Note: the PDK is modified. The flow below ran on IHP SG13G2 with a modified .lib file, in which the cells' delays, pin capacitances and power were randomly rescaled. The results are therefore not those of the original IHP SG13G2. The other PDK files (.lef, .gds, wire RC) are unchanged.

$ cat config.mk
export PLATFORM = ihp-sg13g2
export DESIGN_NAME = uart_rx_ctrl
export DESIGN_NICKNAME = d
export VERILOG_FILES = /design/src/rtl/uart_pkg.sv /design/src/rtl/baud_tick_gen.sv /design/src/rtl/uart_rx_ctrl.sv
export SDC_FILE = /design/constraint.sdc
export NUM_CORES = 1
export LEC_CHECK = 0
export ABC_AREA = 1
export BUFFER_PORTS_ARGS = -buffer_cell sg13g2_buf_2
export CAP_MARGIN = 10
export CORE_MARGIN = 20
export CORE_UTILIZATION = 58
export DETAILED_ROUTE_END_ITERATION = 7
export LIB_FILES = /design/modified/sg13g2_stdcell_typ_1p20V_25C.lib
export PLACE_DENSITY = 0.95
export SYNTH_ARGS = -nofsm -noshare
export SYNTH_HDL_FRONTEND = slang
export SYNTH_SLANG_ARGS = --single-unit
$ cat constraint.sdc
create_clock -name clk_i -period 1.4 [get_ports clk_i]
set_input_delay 0.07 -clock clk_i [delete_from_list [all_inputs] [get_ports clk_i]]
set_output_delay 0.07 -clock clk_i [all_outputs]
set_load 0.05 [all_outputs]
$ cat src/rtl/uart_pkg.sv
// Shared UART definitions: receiver FSM states and frame/register geometry.
package uart_pkg;

  localparam int unsigned OVS       = 16;
  localparam int unsigned DATA_BITS = 8;
  localparam int unsigned REG_W     = 32;
  localparam int unsigned OVS_W     = $clog2(OVS);
  localparam int unsigned IDX_W     = $clog2(DATA_BITS);

  typedef enum logic [1:0] {
    IDLE  = 2'd0,
    START = 2'd1,
    DATA  = 2'd2,
    STOP  = 2'd3
  } rx_state_t;

endpackage

$ cat src/rtl/baud_tick_gen.sv
// Free-running divider producing a one-cycle tick every DIV clocks.
module baud_tick_gen #(
  parameter int unsigned DIV = 1
) (
  input  logic clk_i,
  input  logic reset_i,
  output logic tick_c
);

  localparam int unsigned CNT_W = (DIV > 1) ? $clog2(DIV) : 1;

  if (DIV < 1) begin : g_bad_div
    $error("baud_tick_gen: DIV must be at least 1");
  end

  logic [CNT_W-1:0] cnt;

  always_ff @(posedge clk_i or negedge reset_i) begin
    if (!reset_i) begin
      cnt <= '0;
    end else if (cnt == CNT_W'(DIV - 1)) begin
      cnt <= '0;
    end else begin
      cnt <= cnt + CNT_W'(1);
    end
  end

  assign tick_c = (cnt == CNT_W'(DIV - 1));

endmodule

$ cat src/rtl/uart_rx_ctrl.sv
// 8N1 UART receiver with 16x oversampling; delivers each byte as a
// zero-extended write strobe into the data register.
module uart_rx_ctrl
  import uart_pkg::*;
#(
  parameter int unsigned CLK_FREQ_HZ = 10_000_000,
  parameter int unsigned BAUD        = 9600
) (
  input  logic             clk_i,
  input  logic             reset_i,
  input  logic             rx_i,
  output logic [REG_W-1:0] data_o,
  output logic             we_o,
  output logic             busy_o,
  output logic             frame_err_o
);

  localparam int unsigned DIV = CLK_FREQ_HZ / (BAUD * OVS);

  if (DIV < 1) begin : g_bad_div
    $error("uart_rx_ctrl: CLK_FREQ_HZ / (BAUD*16) must be at least 1");
  end

  logic tick_c;

  baud_tick_gen #(.DIV(DIV)) u_tick (
    .clk_i   (clk_i),
    .reset_i (reset_i),
    .tick_c  (tick_c)
  );

  // Two-flop synchronizer plus one history flop for falling-edge detection.
  logic rx_s1, rx_s2, rx_prev;

  always_ff @(posedge clk_i or negedge reset_i) begin
    if (!reset_i) begin
      rx_s1   <= 1'b1;
      rx_s2   <= 1'b1;
      rx_prev <= 1'b1;
    end else begin
      rx_s1   <= rx_i;
      rx_s2   <= rx_s1;
      rx_prev <= rx_s2;
    end
  end

  logic fall_c;
  assign fall_c = rx_prev & ~rx_s2;

  rx_state_t            state, state_d;
  logic [OVS_W-1:0]     tick_cnt, tick_cnt_d;
  logic [IDX_W-1:0]     bit_idx, bit_idx_d;
  logic [DATA_BITS-1:0] shift, shift_d;
  logic [REG_W-1:0]     data_d;
  logic                 we_d, ferr_d;

  always_ff @(posedge clk_i or negedge reset_i) begin
    if (!reset_i) begin
      state       <= IDLE;
      tick_cnt    <= '0;
      bit_idx     <= '0;
      shift       <= '0;
      data_o      <= '0;
      we_o        <= 1'b0;
      frame_err_o <= 1'b0;
      busy_o      <= 1'b0;
    end else begin
      state       <= state_d;
      tick_cnt    <= tick_cnt_d;
      bit_idx     <= bit_idx_d;
      shift       <= shift_d;
      data_o      <= data_d;
      we_o        <= we_d;
      frame_err_o <= ferr_d;
      busy_o      <= (state_d != IDLE);
    end
  end

  always_comb begin
    state_d    = state;
    tick_cnt_d = tick_cnt;
    bit_idx_d  = bit_idx;
    shift_d    = shift;
    data_d     = data_o;
    we_d       = 1'b0;
    ferr_d     = 1'b0;

    unique case (state)
      IDLE: begin
        if (fall_c) begin
          state_d    = START;
          tick_cnt_d = '0;
        end
      end
      START: begin
        if (tick_c) begin
          if (tick_cnt == OVS_W'(OVS / 2 - 1)) begin
            tick_cnt_d = '0;
            bit_idx_d  = '0;
            state_d    = rx_s2 ? IDLE : DATA;
          end else begin
            tick_cnt_d = tick_cnt + OVS_W'(1);
          end
        end
      end
      DATA: begin
        if (tick_c) begin
          if (tick_cnt == OVS_W'(OVS - 1)) begin
            tick_cnt_d = '0;
            shift_d    = {rx_s2, shift[DATA_BITS-1:1]};
            if (bit_idx == IDX_W'(DATA_BITS - 1)) begin
              state_d = STOP;
            end else begin
              bit_idx_d = bit_idx + IDX_W'(1);
            end
          end else begin
            tick_cnt_d = tick_cnt + OVS_W'(1);
          end
        end
      end
      STOP: begin
        if (tick_c) begin
          if (tick_cnt == OVS_W'(OVS - 1)) begin
            tick_cnt_d = '0;
            if (rx_s2) begin
              data_d = REG_W'(shift);
              we_d   = 1'b1;
            end else begin
              ferr_d = 1'b1;
            end
            // An edge coinciding with the exit must start the next frame.
            state_d = fall_c ? START : IDLE;
          end else begin
            tick_cnt_d = tick_cnt + OVS_W'(1);
          end
        end
      end
      default: state_d = IDLE;
    endcase
  end

endmodule

$ cat ihp-sg13g2_excerpts/config.mk
# Excerpt of ihp-sg13g2/config.mk
# The design's config.mk overrides what is set with ?=.
export DONT_USE_CELLS += \
sg13g2_lgcp_1 \
sg13g2_sighold \
sg13g2_slgcp_1 \
sg13g2_dfrbp_2
export IO_PLACER_V ?= Metal2
export IO_PLACER_H ?= Metal3
export CORE_MARGIN ?= 17.5
export PLACE_DENSITY ?= 0.65
export MIN_ROUTING_LAYER    ?= Metal2
export MAX_ROUTING_LAYER    ?= Metal5
$ cat ihp-sg13g2_excerpts/tech.lef
# Excerpt of ihp-sg13g2/lef/sg13g2_tech.lef
LAYER Metal1
  TYPE ROUTING ;
  DIRECTION HORIZONTAL ;
  PITCH 0.42 ;
  WIDTH 0.16 ;
END Metal1
LAYER Metal2
  TYPE ROUTING ;
  DIRECTION VERTICAL ;
  PITCH 0.48 ;
  WIDTH 0.20 ;
END Metal2
LAYER Metal3
  TYPE ROUTING ;
  DIRECTION HORIZONTAL ;
  PITCH 0.42 ;
  WIDTH 0.20 ;
END Metal3
LAYER Metal4
  TYPE ROUTING ;
  DIRECTION VERTICAL ;
  PITCH 0.48 ;
  WIDTH 0.20 ;
END Metal4
LAYER Metal5
  TYPE ROUTING ;
  DIRECTION HORIZONTAL ;
  PITCH 0.42 ;
  WIDTH 0.20 ;
END Metal5
# Excerpt of ihp-sg13g2/lef/sg13g2_stdcell.lef
SITE CoreSite
  CLASS CORE ;
  SIZE 0.48 BY 3.78 ;
END CoreSite
$ cat ihp-sg13g2_excerpts/setRC.tcl
# Excerpt of ihp-sg13g2/setRC.tcl
# Resistance in kohm and capacitance in pF, per um of wire. Final timing uses extracted values instead.
set_layer_rc -layer Metal2 -resistance 2.53519E-03 -capacitance 1.69121E-04
set_layer_rc -layer Metal3 -resistance 1.54329E-03 -capacitance 1.82832E-04
set_layer_rc -layer Metal4 -resistance 6.31424E-04 -capacitance 1.66454E-04
set_layer_rc -layer Metal5 -resistance 6.84051E-04 -capacitance 8.57431E-05
set_wire_rc -signal -resistance 2.07259E-03 -capacitance 1.73072E-04
set_wire_rc -clock -resistance 2.48603E-03 -capacitance 1.44812E-04
$ cat ihp-sg13g2_excerpts/modified/cells.lib
/* modified .lib (not the original values) */
/* An excerpt, not the whole library; the values are the modified ones that the flow read. Cells:
   for some kinds of gate, the type with the most instances after synthesis. It also covers part of
   the worst setup path after layout. Some of that path's arcs have their delay table, with only the
   index points near the path's slews and loads. Further tables are examples, with their first few
   index points only. Other cells, attributes and tables are omitted. */
/* /design/modified/sg13g2_stdcell_typ_1p20V_25C.lib (modified) */
library (sg13g2_stdcell_typ_1p20V_25C) {
  delay_model : table_lookup;
  capacitive_load_unit (1,pf);
  leakage_power_unit : "1pW";
  time_unit : "1ns";
  voltage_unit : "1V";
  input_threshold_pct_fall : 50;
  input_threshold_pct_rise : 50;
  nom_voltage : 1.2;
  output_threshold_pct_fall : 50;
  output_threshold_pct_rise : 50;
  slew_lower_threshold_pct_fall : 20;
  slew_lower_threshold_pct_rise : 20;
  slew_upper_threshold_pct_fall : 80;
  slew_upper_threshold_pct_rise : 80;
  power_lut_template (POWER_7x7ds1) {
    variable_1 : input_transition_time;
    variable_2 : total_output_net_capacitance;
  }
  lu_table_template (TIMING_DELAY_7x7ds1) {
    variable_1 : input_net_transition;
    variable_2 : total_output_net_capacitance;
  }
  power_lut_template (passive_POWER_7x1ds1) {
    variable_1 : input_transition_time;
  }
  cell (sg13g2_a21oi_1) {
    area : 9.072;
    cell_leakage_power : 227.809;
    pin (Y) {
      direction : "output";
      function : "!((A1*A2)+B1)";
      timing () {
        related_pin : "A1";
        timing_sense : negative_unate;
        timing_type : combinational;
        cell_rise (TIMING_DELAY_7x7ds1) {
          index_1 ("0.0186, 0.0966, 0.174");
          index_2 ("0.001, 0.0234, 0.039");
          values ( \
            "0.0333062, 0.126879, 0.190803", \
            "0.0515799, 0.149925, 0.214149", \
            "0.061583, 0.169301, 0.234343" \
          );
        }
      }
    }
    pin (A1) {
      direction : "input";
      capacitance : 0.00286322;
      rise_capacitance : 0.00283662;
      fall_capacitance : 0.00288982;
    }
    pin (A2) {
      direction : "input";
      capacitance : 0.00289702;
      rise_capacitance : 0.00294103;
      fall_capacitance : 0.002853;
    }
    pin (B1) {
      direction : "input";
      capacitance : 0.00273438;
      rise_capacitance : 0.00280136;
      fall_capacitance : 0.0026674;
    }
  }
  cell (sg13g2_buf_1) {
    area : 7.2576;
    cell_leakage_power : 109.214;
    pin (X) {
      direction : "output";
      function : "A";
      timing () {
        related_pin : "A";
        timing_sense : positive_unate;
        timing_type : combinational;
        cell_fall (TIMING_DELAY_7x7ds1) {
          index_1 ("0.0186, 0.0966, 0.174");
          index_2 ("0.0234, 0.039");
          values ( \
            "0.0647346, 0.0856644", \
            "0.0852816, 0.106251", \
            "0.0980784, 0.119113" \
          );
        }
      }
    }
    pin (A) {
      direction : "input";
      capacitance : 0.00178808;
      rise_capacitance : 0.00181126;
      fall_capacitance : 0.0017649;
    }
  }
  cell (sg13g2_dfrbpq_1) {
    area : 48.9888;
    cell_leakage_power : 561.568;
    pin (Q) {
      direction : "output";
      function : "IQ";
      timing () {
        related_pin : "CLK";
        timing_sense : non_unate;
        timing_type : rising_edge;
        cell_fall (TIMING_DELAY_7x7ds1) {
          index_1 ("0.0186, 0.0966, 0.174");
          index_2 ("0.001, 0.0234, 0.039");
          values ( \
            "0.104914, 0.1422, 0.165737", \
            "0.130488, 0.16786, 0.19149", \
            "0.14768, 0.185033, 0.208637" \
          );
        }
      }
    }
    pin (CLK) {
      direction : "input";
      capacitance : 0.00282507;
      rise_capacitance : 0.00302874;
      fall_capacitance : 0.00258746;
      internal_power () {
        rise_power (passive_POWER_7x1ds1) {
          index_1 ("0.0186, 0.0966");
          values ( \
            "0.00972118, 0.00938124" \
          );
        }
      }
    }
    pin (D) {
      direction : "input";
      capacitance : 0.00144801;
      rise_capacitance : 0.00143772;
      fall_capacitance : 0.00145831;
    }
    pin (RESET_B) {
      direction : "input";
      capacitance : 0.00518839;
      rise_capacitance : 0.00519852;
      fall_capacitance : 0.00517995;
    }
    ff (IQ,IQN) {
      clear : "RESET_B'";
      clocked_on : "CLK";
      next_state : "D";
    }
  }
  cell (sg13g2_inv_1) {
    area : 5.4432;
    cell_leakage_power : 93.2447;
    pin (Y) {
      direction : "output";
      function : "!(A)";
    }
    pin (A) {
      direction : "input";
      capacitance : 0.00318287;
      rise_capacitance : 0.00324031;
      fall_capacitance : 0.00312544;
    }
  }
  cell (sg13g2_inv_2) {
    area : 7.2576;
    pin (Y) {
      direction : "output";
      function : "!(A)";
      timing () {
        related_pin : "A";
        timing_sense : negative_unate;
        timing_type : combinational;
        cell_rise (TIMING_DELAY_7x7ds1) {
          index_1 ("0.0186, 0.0966");
          index_2 ("0.001, 0.0468, 0.078");
          values ( \
            "0.0168089, 0.079244, 0.119896", \
            "0.0316437, 0.119113, 0.161395" \
          );
        }
      }
    }
    pin (A) {
      direction : "input";
      capacitance : 0.00629912;
      rise_capacitance : 0.0064118;
      fall_capacitance : 0.00618642;
    }
  }
  cell (sg13g2_nand2_1) {
    area : 7.2576;
    cell_leakage_power : 116.181;
    pin (Y) {
      direction : "output";
      function : "!(A*B)";
      internal_power () {
        related_pin : "B";
        rise_power (POWER_7x7ds1) {
          index_1 ("0.0186, 0.0966, 0.174");
          index_2 ("0.001, 0.0234");
          values ( \
            "0.00203324, 0.00218702", \
            "0.00187423, 0.00204513", \
            "0.00199549, 0.00198085" \
          );
        }
      }
    }
    pin (A) {
      direction : "input";
      capacitance : 0.00222217;
      rise_capacitance : 0.00225428;
      fall_capacitance : 0.00219005;
    }
    pin (B) {
      direction : "input";
      capacitance : 0.00229315;
      rise_capacitance : 0.00238394;
      fall_capacitance : 0.00220235;
    }
  }
  cell (sg13g2_nand2_2) {
    area : 10.8864;
    pin (Y) {
      direction : "output";
      function : "!(A*B)";
      timing () {
        related_pin : "A";
        timing_sense : negative_unate;
        timing_type : combinational;
        cell_fall (TIMING_DELAY_7x7ds1) {
          index_1 ("0.0186, 0.0966");
          index_2 ("0.001, 0.0468");
          values ( \
            "0.02304, 0.106644", \
            "0.0403913, 0.141005" \
          );
        }
      }
    }
    pin (A) {
      direction : "input";
      capacitance : 0.00430555;
      rise_capacitance : 0.00437685;
      fall_capacitance : 0.00423425;
    }
    pin (B) {
      direction : "input";
      capacitance : 0.00439911;
      rise_capacitance : 0.00458328;
      fall_capacitance : 0.00421494;
    }
  }
  cell (sg13g2_nand3_1) {
    area : 9.072;
    pin (Y) {
      direction : "output";
      function : "!(A*B*C)";
      timing () {
        related_pin : "A";
        timing_sense : negative_unate;
        timing_type : combinational;
        cell_fall (TIMING_DELAY_7x7ds1) {
          index_1 ("0.0186, 0.0966");
          index_2 ("0.001, 0.0234, 0.039");
          values ( \
            "0.0364616, 0.149602, 0.226844", \
            "0.0576191, 0.180177, 0.257859" \
          );
        }
      }
    }
    pin (A) {
      direction : "input";
      capacitance : 0.00221742;
      rise_capacitance : 0.00224512;
      fall_capacitance : 0.00218973;
    }
    pin (B) {
      direction : "input";
      capacitance : 0.00231731;
      rise_capacitance : 0.00239848;
      fall_capacitance : 0.00223613;
    }
    pin (C) {
      direction : "input";
      capacitance : 0.00229396;
      rise_capacitance : 0.00238719;
      fall_capacitance : 0.00220073;
    }
  }
  cell (sg13g2_nor2_1) {
    area : 7.2576;
    cell_leakage_power : 95.362;
    pin (Y) {
      direction : "output";
      function : "!(A+B)";
    }
    pin (A) {
      direction : "input";
      capacitance : 0.00273661;
      rise_capacitance : 0.00271096;
      fall_capacitance : 0.00276226;
    }
    pin (B) {
      direction : "input";
      capacitance : 0.00262715;
      rise_capacitance : 0.00269349;
      fall_capacitance : 0.00256081;
    }
  }
  cell (sg13g2_nor2_2) {
    area : 10.8864;
    pin (Y) {
      direction : "output";
      function : "!(A+B)";
      timing () {
        related_pin : "B";
        timing_sense : negative_unate;
        timing_type : combinational;
        cell_rise (TIMING_DELAY_7x7ds1) {
          index_1 ("0.0186, 0.0966, 0.174");
          index_2 ("0.001, 0.0234");
          values ( \
            "0.0264018, 0.0844196", \
            "0.0438472, 0.113256", \
            "0.0528241, 0.137371" \
          );
        }
      }
    }
    pin (A) {
      direction : "input";
      capacitance : 0.00522299;
      rise_capacitance : 0.00518184;
      fall_capacitance : 0.00526414;
    }
    pin (B) {
      direction : "input";
      capacitance : 0.00504389;
      rise_capacitance : 0.00517601;
      fall_capacitance : 0.00491176;
    }
  }
  cell (sg13g2_o21ai_1) {
    area : 9.072;
    cell_leakage_power : 219.087;
    pin (Y) {
      direction : "output";
      function : "!((A1+A2)*B1)";
      timing () {
        related_pin : "A2";
        timing_sense : negative_unate;
        timing_type : combinational;
        cell_rise (TIMING_DELAY_7x7ds1) {
          index_1 ("0.0186, 0.0966, 0.174");
          index_2 ("0.001, 0.0234, 0.039");
          values ( \
            "0.0438629, 0.162273, 0.242802", \
            "0.065923, 0.188994, 0.269787", \
            "0.0814065, 0.215096, 0.296218" \
          );
        }
      }
      internal_power () {
        related_pin : "B1";
        rise_power (POWER_7x7ds1) {
          index_1 ("0.0186, 0.0966");
          index_2 ("0.001, 0.0234, 0.039");
          values ( \
            "0.00107021, 0.00139475, 0.00138993", \
            "0.000973288, 0.00124559, 0.00127022" \
          );
        }
      }
    }
    pin (A1) {
      direction : "input";
      capacitance : 0.00313554;
      rise_capacitance : 0.00322169;
      fall_capacitance : 0.0030494;
    }
    pin (A2) {
      direction : "input";
      capacitance : 0.00310676;
      rise_capacitance : 0.00328061;
      fall_capacitance : 0.0029329;
    }
    pin (B1) {
      direction : "input";
      capacitance : 0.00298496;
      rise_capacitance : 0.00306865;
      fall_capacitance : 0.00290127;
    }
  }
  cell (sg13g2_tielo) {
    area : 7.2576;
    cell_leakage_power : 108.176;
    pin (L_LO) {
      direction : "output";
      function : "0";
    }
  }
  cell (sg13g2_xnor2_1) {
    area : 14.5152;
    cell_leakage_power : 270.726;
    pin (Y) {
      direction : "output";
      function : "!(A^B)";
      timing () {
        related_pin : "A";
        timing_sense : non_unate;
        timing_type : combinational;
        cell_rise (TIMING_DELAY_7x7ds1) {
          index_1 ("0.0186, 0.0966, 0.174");
          index_2 ("0.001, 0.0234");
          values ( \
            "0.0364454, 0.124898", \
            "0.0548983, 0.146451", \
            "0.0663616, 0.165066" \
          );
        }
      }
    }
    pin (A) {
      direction : "input";
      capacitance : 0.00545314;
      rise_capacitance : 0.00548533;
      fall_capacitance : 0.00542094;
    }
    pin (B) {
      direction : "input";
      capacitance : 0.00493566;
      rise_capacitance : 0.00495632;
      fall_capacitance : 0.004915;
    }
  }
}
Results with the modified .lib:
### The excerpt's cells in the synthesized netlist

Cells by type
* dfrbpq_1: count 38, total area 1861.6 sq um
* nand2_1: count 35, total area 254.0 sq um
* buf_1: count 24, total area 174.2 sq um
* inv_1: count 22, total area 119.8 sq um
* o21ai_1: count 20, total area 181.4 sq um
* nor2_1: count 12, total area 87.1 sq um
* nand3_1: count 11, total area 99.8 sq um
* a21oi_1: count 7, total area 63.5 sq um
* xnor2_1: count 4, total area 58.1 sq um
* nand2_2: count 4, total area 43.5 sq um
* nor2_2: count 4, total area 43.5 sq um
* inv_2: count 3, total area 21.8 sq um
* tielo: count 1, total area 7.3 sq um
* other types (7): count 14, total area 148.8 sq um
* total: count 199, total area 3164.3 sq um

### Worst setup path after layout, arc by arc

Extracted parasitics: loads include the wires, and delays are computed at the effective capacitance, not at the whole load.

* kind: reg-to-reg
* launch clock arrival: 0.1179 ns

Arcs
* dfrbpq_1: timing arc CLK to Q, edges rise to fall, input wire delay 0.0000 ns, input slew 0.0235 ns, output load 0.0129 pF, cell delay 0.1262 ns, output arrival 0.2441 ns
* inv_2: timing arc A to Y, edges fall to rise, input wire delay 0.0002 ns, input slew 0.0326 ns, output load 0.0175 pF, cell delay 0.0435 ns, output arrival 0.2878 ns
* nand3_1: timing arc A to Y, edges rise to fall, input wire delay 0.0002 ns, input slew 0.0411 ns, output load 0.0076 pF, cell delay 0.0769 ns, output arrival 0.3649 ns
* nor2_2: timing arc B to Y, edges fall to rise, input wire delay 0.0001 ns, input slew 0.0717 ns, output load 0.0126 pF, cell delay 0.0723 ns, output arrival 0.4372 ns
* buf_1: timing arc A to X, edges rise to rise, input wire delay 0.0002 ns, input slew 0.0635 ns, output load 0.0250 pF, cell delay 0.0834 ns, output arrival 0.5209 ns
* nand2_2: timing arc A to Y, edges rise to fall, input wire delay 0.0003 ns, input slew 0.0649 ns, output load 0.0128 pF, cell delay 0.0575 ns, output arrival 0.5787 ns
* inv_2: timing arc A to Y, edges fall to rise, input wire delay 0.0001 ns, input slew 0.0545 ns, output load 0.0141 pF, cell delay 0.0448 ns, output arrival 0.6236 ns
* nand2_2: timing arc A to Y, edges rise to fall, input wire delay 0.0001 ns, input slew 0.0383 ns, output load 0.0185 pF, cell delay 0.0609 ns, output arrival 0.6845 ns
* buf_1: timing arc A to X, edges fall to fall, input wire delay 0.0002 ns, input slew 0.0558 ns, output load 0.0307 pF, cell delay 0.0840 ns, output arrival 0.7687 ns
* o21ai_1: timing arc A2 to Y, edges fall to rise, input wire delay 0.0004 ns, input slew 0.0605 ns, output load 0.0049 pF, cell delay 0.0765 ns, output arrival 0.8456 ns

* data arrival time: 0.8457 ns
* required time: 1.4308 ns
* setup slack: 0.5851 ns

Results with the modified .lib:
==> flow_metrics.py <==
metrics = {
    "setup_path": {
        "critical_path_class": "flip-flop to flip-flop",
        "required_ns": 1.43,
        "end_kind": "flip-flop",
        "crit_buf_inv": 4,
        "worst-path-max-fanout": 8,
        "path_cells": "inv_2 -> nand3_1 -> nor2_2 -> buf_1 -> nand2_2 -> inv_2 -> nand2_2 -> buf_1 -> o21ai_1",
        "cp.arrival_ns": 0.85,
        "cpMaxStageDelayCell": "dfrbpq_1",
        "cp_top_family": "simple AND/OR/NAND/NOR gates",
        "critPathMaxStageDelay_ns": 0.13,
        "crit_path_start_kind": "flip-flop",
    },
    "clocking": {
        "path_clk_slew_ns": 0.02,
        "cts_setup_buffers": 0,
        "clock_path_buffers": 2,
        "clkLatencyLatePin_ns": 0.12,
        "cts_root_buf": "buf_4",
        "cts.sinks": 38,
        "cts_buffers": 9,
        "cts_resized": 0,
        "hold_buffers": 0,
        "cts_tree": "done",
        "htreeDepth": 3,
    },
    "timing": {
        "finClkSkew_ns": 0.00282,
        "max_slew_margin_pct": 92.7,
        "tightest_slew_ns": 0.183,
        "hold_ws_ns": 0.0237,
        "drv_fanout": 0,
        "min_period_ns": 0.815,
        "rsz0062_at_grt": "false",
        "finalHoldViolCount": 0,
        "finalMaxSlewViolations": 0,
        "setup_violations": 0,
        "finalCritPeriodShare_pct": 58.2,
        "setup_ws_ns": 0.585,
        "max_freq_mhz": 1230,
        "setup_tns_ns": 0,
    },
    "place": {
        "io_buffers": 13,
        "gp_congestion": 0.513,
        "dpl_cell_area_um2": 3320,
        "numPlacedInstances": 219,
        "dp.final_hpwl_um": 3760,
        "pre_cts_slack_ns": 0.601,
    },
    "status": {
        "status": "finished clean",
    },
    "finish": {
        "antenna_cells": 0,
        "stdcell_area_um2": 3480,
        "final_core_util_pct": 69.6,
        "layout-drive-gt1-share_pct": 15.2,
        "syn_to_final_growth_pct": 9.92,
        "fin_nets": 233,
        "final_cells": 230,
    },
    "pwr": {
        "power.density_nw_per_um2": 536,
        "ir_worst_vdd_uv": 3020,
        "p_leak_nw": 189,
        "total_power_mw": 1.86,
    },
    "routing": {
        "dr_wl_metal3_um": 1990,
        "viasPerCell": 5.43,
        "drtIter0Drc": 92,
        "dr_total_vias": 1249,
        "wl_metal2_um": 2790,
        "wl_metal4_um": 81,
        "drc_errors": 0,
        "wire_per_inst_um": 21.2,
        "ant_nets": 0,
        "drt_pass1_iterations": 4,
        "wl_um": 4870,
    },
    "floorplan": {
        "die_h_um": 114,
        "core_um2": 5000,
        "std_cell_rows": 18,
        "tap_cells": 0,
        "ios": 38,
        "fp.dieArea_um2": 13000,
        "start_util_pct": 63.3,
        "die-width_um": 114,
    },
    "logic_synthesis": {
        "ys_warn_count": 1,
        "ys_seq_area_share_pct": 58.8,
        "avgSynthCellArea_um2": 15.9,
        "ys_ff_latch": 38,
        "syn-cell-area_um2": 3160,
        "synth_cells": 199,
        "yosysTopAreaCell": "dfrbpq_1",
        "synth_top_area_share_pct": 58.8,
        "ys_types": 20,
        "synth_area_leaders": "dfrbpq_1 (59%), nand2_1 (8.0%), o21ai_1 (5.7%)",
        "synth_top_flop_cell": "dfrbpq_1",
        "synth.most_common_cell": "dfrbpq_1",
        "synthTopCellsByCount": "dfrbpq_1 (38), nand2_1 (35), buf_1 (24), inv_1 (22), o21ai_1 (20)",
    },
    "grt": {
        "track_usage_pct": 5.74,
        "antenna_found_initial": 0,
        "grt_max_degree": 9,
        "grt_pass1_wl_um": 8000,
        "gr-total-overflow": 0,
        "grt_pass1_vias": 1317,
    },
    "flow_run": {
        "cap_viol_max_count": 0,
    },
    "worst_hold_path": {
        "min_path_type": "input port to flip-flop",
    },
}
==> state kept, by name, indices dropped and copies added (netlist names), 2 cells and up <==
signal,count
tick_cnt,4
state,2
data_o,8
shift,8
u_tick.cnt,7
bit_idx,3
==> routing by layer <==
metal	GRT usage (%)	part of all wire (%)	vias to the layer above
Metal1	-	-	676
Metal2	15.5	57	550
Metal3	8.35	41	23
Metal4	0	1.7	0
Metal5	0	0	-
==> area by class of cell <==
cell class	instances	area (um^2)
Sequential cell	38	1860
Fill cell	219	1520
Multi-Input combinational cell	109	951
Timing Repair Buffer	23	191
Tie cell	24	174
Clock buffer	11	160
Inverter	25	142
==> cell usage in the layout (no fill, tap or decap) <==
cell,instances
xor2_1,1
inv_2,3
buf_4,11
nor2b_1,1
nand2_2,4
nand4_1,2
inv_1,22
nand2_1,35
a21oi_1,7
nor4_1,1
o21ai_1,20
buf_1,10
nand2b_1,2
dfrbpq_1,38
nor2_1,12
buf_2,13
nor3_1,5
nor2_2,4
tielo,24
nand3_1,11
xnor2_1,4
==> worst register-to-register path: cells and delay by family, from the launching register on <==
kind	cells	stage delay [ns]
DFF	1	0.13
and+or+nand+nor	4	0.27
AOI/OAI and AO/OA	1	0.08
buffers and inverters	4	0.24
==> where the power goes <==
part / total (mW) / switching [mW] / internal [mW]
Clock: 0.467 / 0.225 / 0.242
Combinational: 0.102 / 0.0937 / 0.00800
Sequential: 1.29 / 0.00453 / 1.29
Total: 1.86 / 0.323 / 1.54
==> cells by family (layout without fill, tap and decap cells) <==
group	after synthesis	after routing	share of synthesized area, %
AOI/OAI and AO/OA	27	27	7.74
buffers and inverters	51	59	10.9
DFF	38	38	58.8
xor gates and xnor gates	5	5	2.29
other	1	24	0.229
and+or+nand+nor	77	77	20.0
==> path summary, 6_finish.rpt <==
| path | to | slack, ns | depth (start not counted) | startpoint |
|---|---|---|---|---|
| max | data_o[1] | 0.59 | 9 | u_tick.cnt[5] |
| min | rx_s1 | 0.02 | 2 | rx_i |
| max reg2reg | data_o[1] | 0.59 | 9 | u_tick.cnt[5] |
| min reg2reg | rx_s2 | 0.13 | 0 | rx_s1 |
| max in group asynchronous | data_o[4] | 0.89 | 4 | reset_i |
| min in group asynchronous | rx_prev | 0.07 | 1 | reset_i |
(Power assumes the default switching activity.)
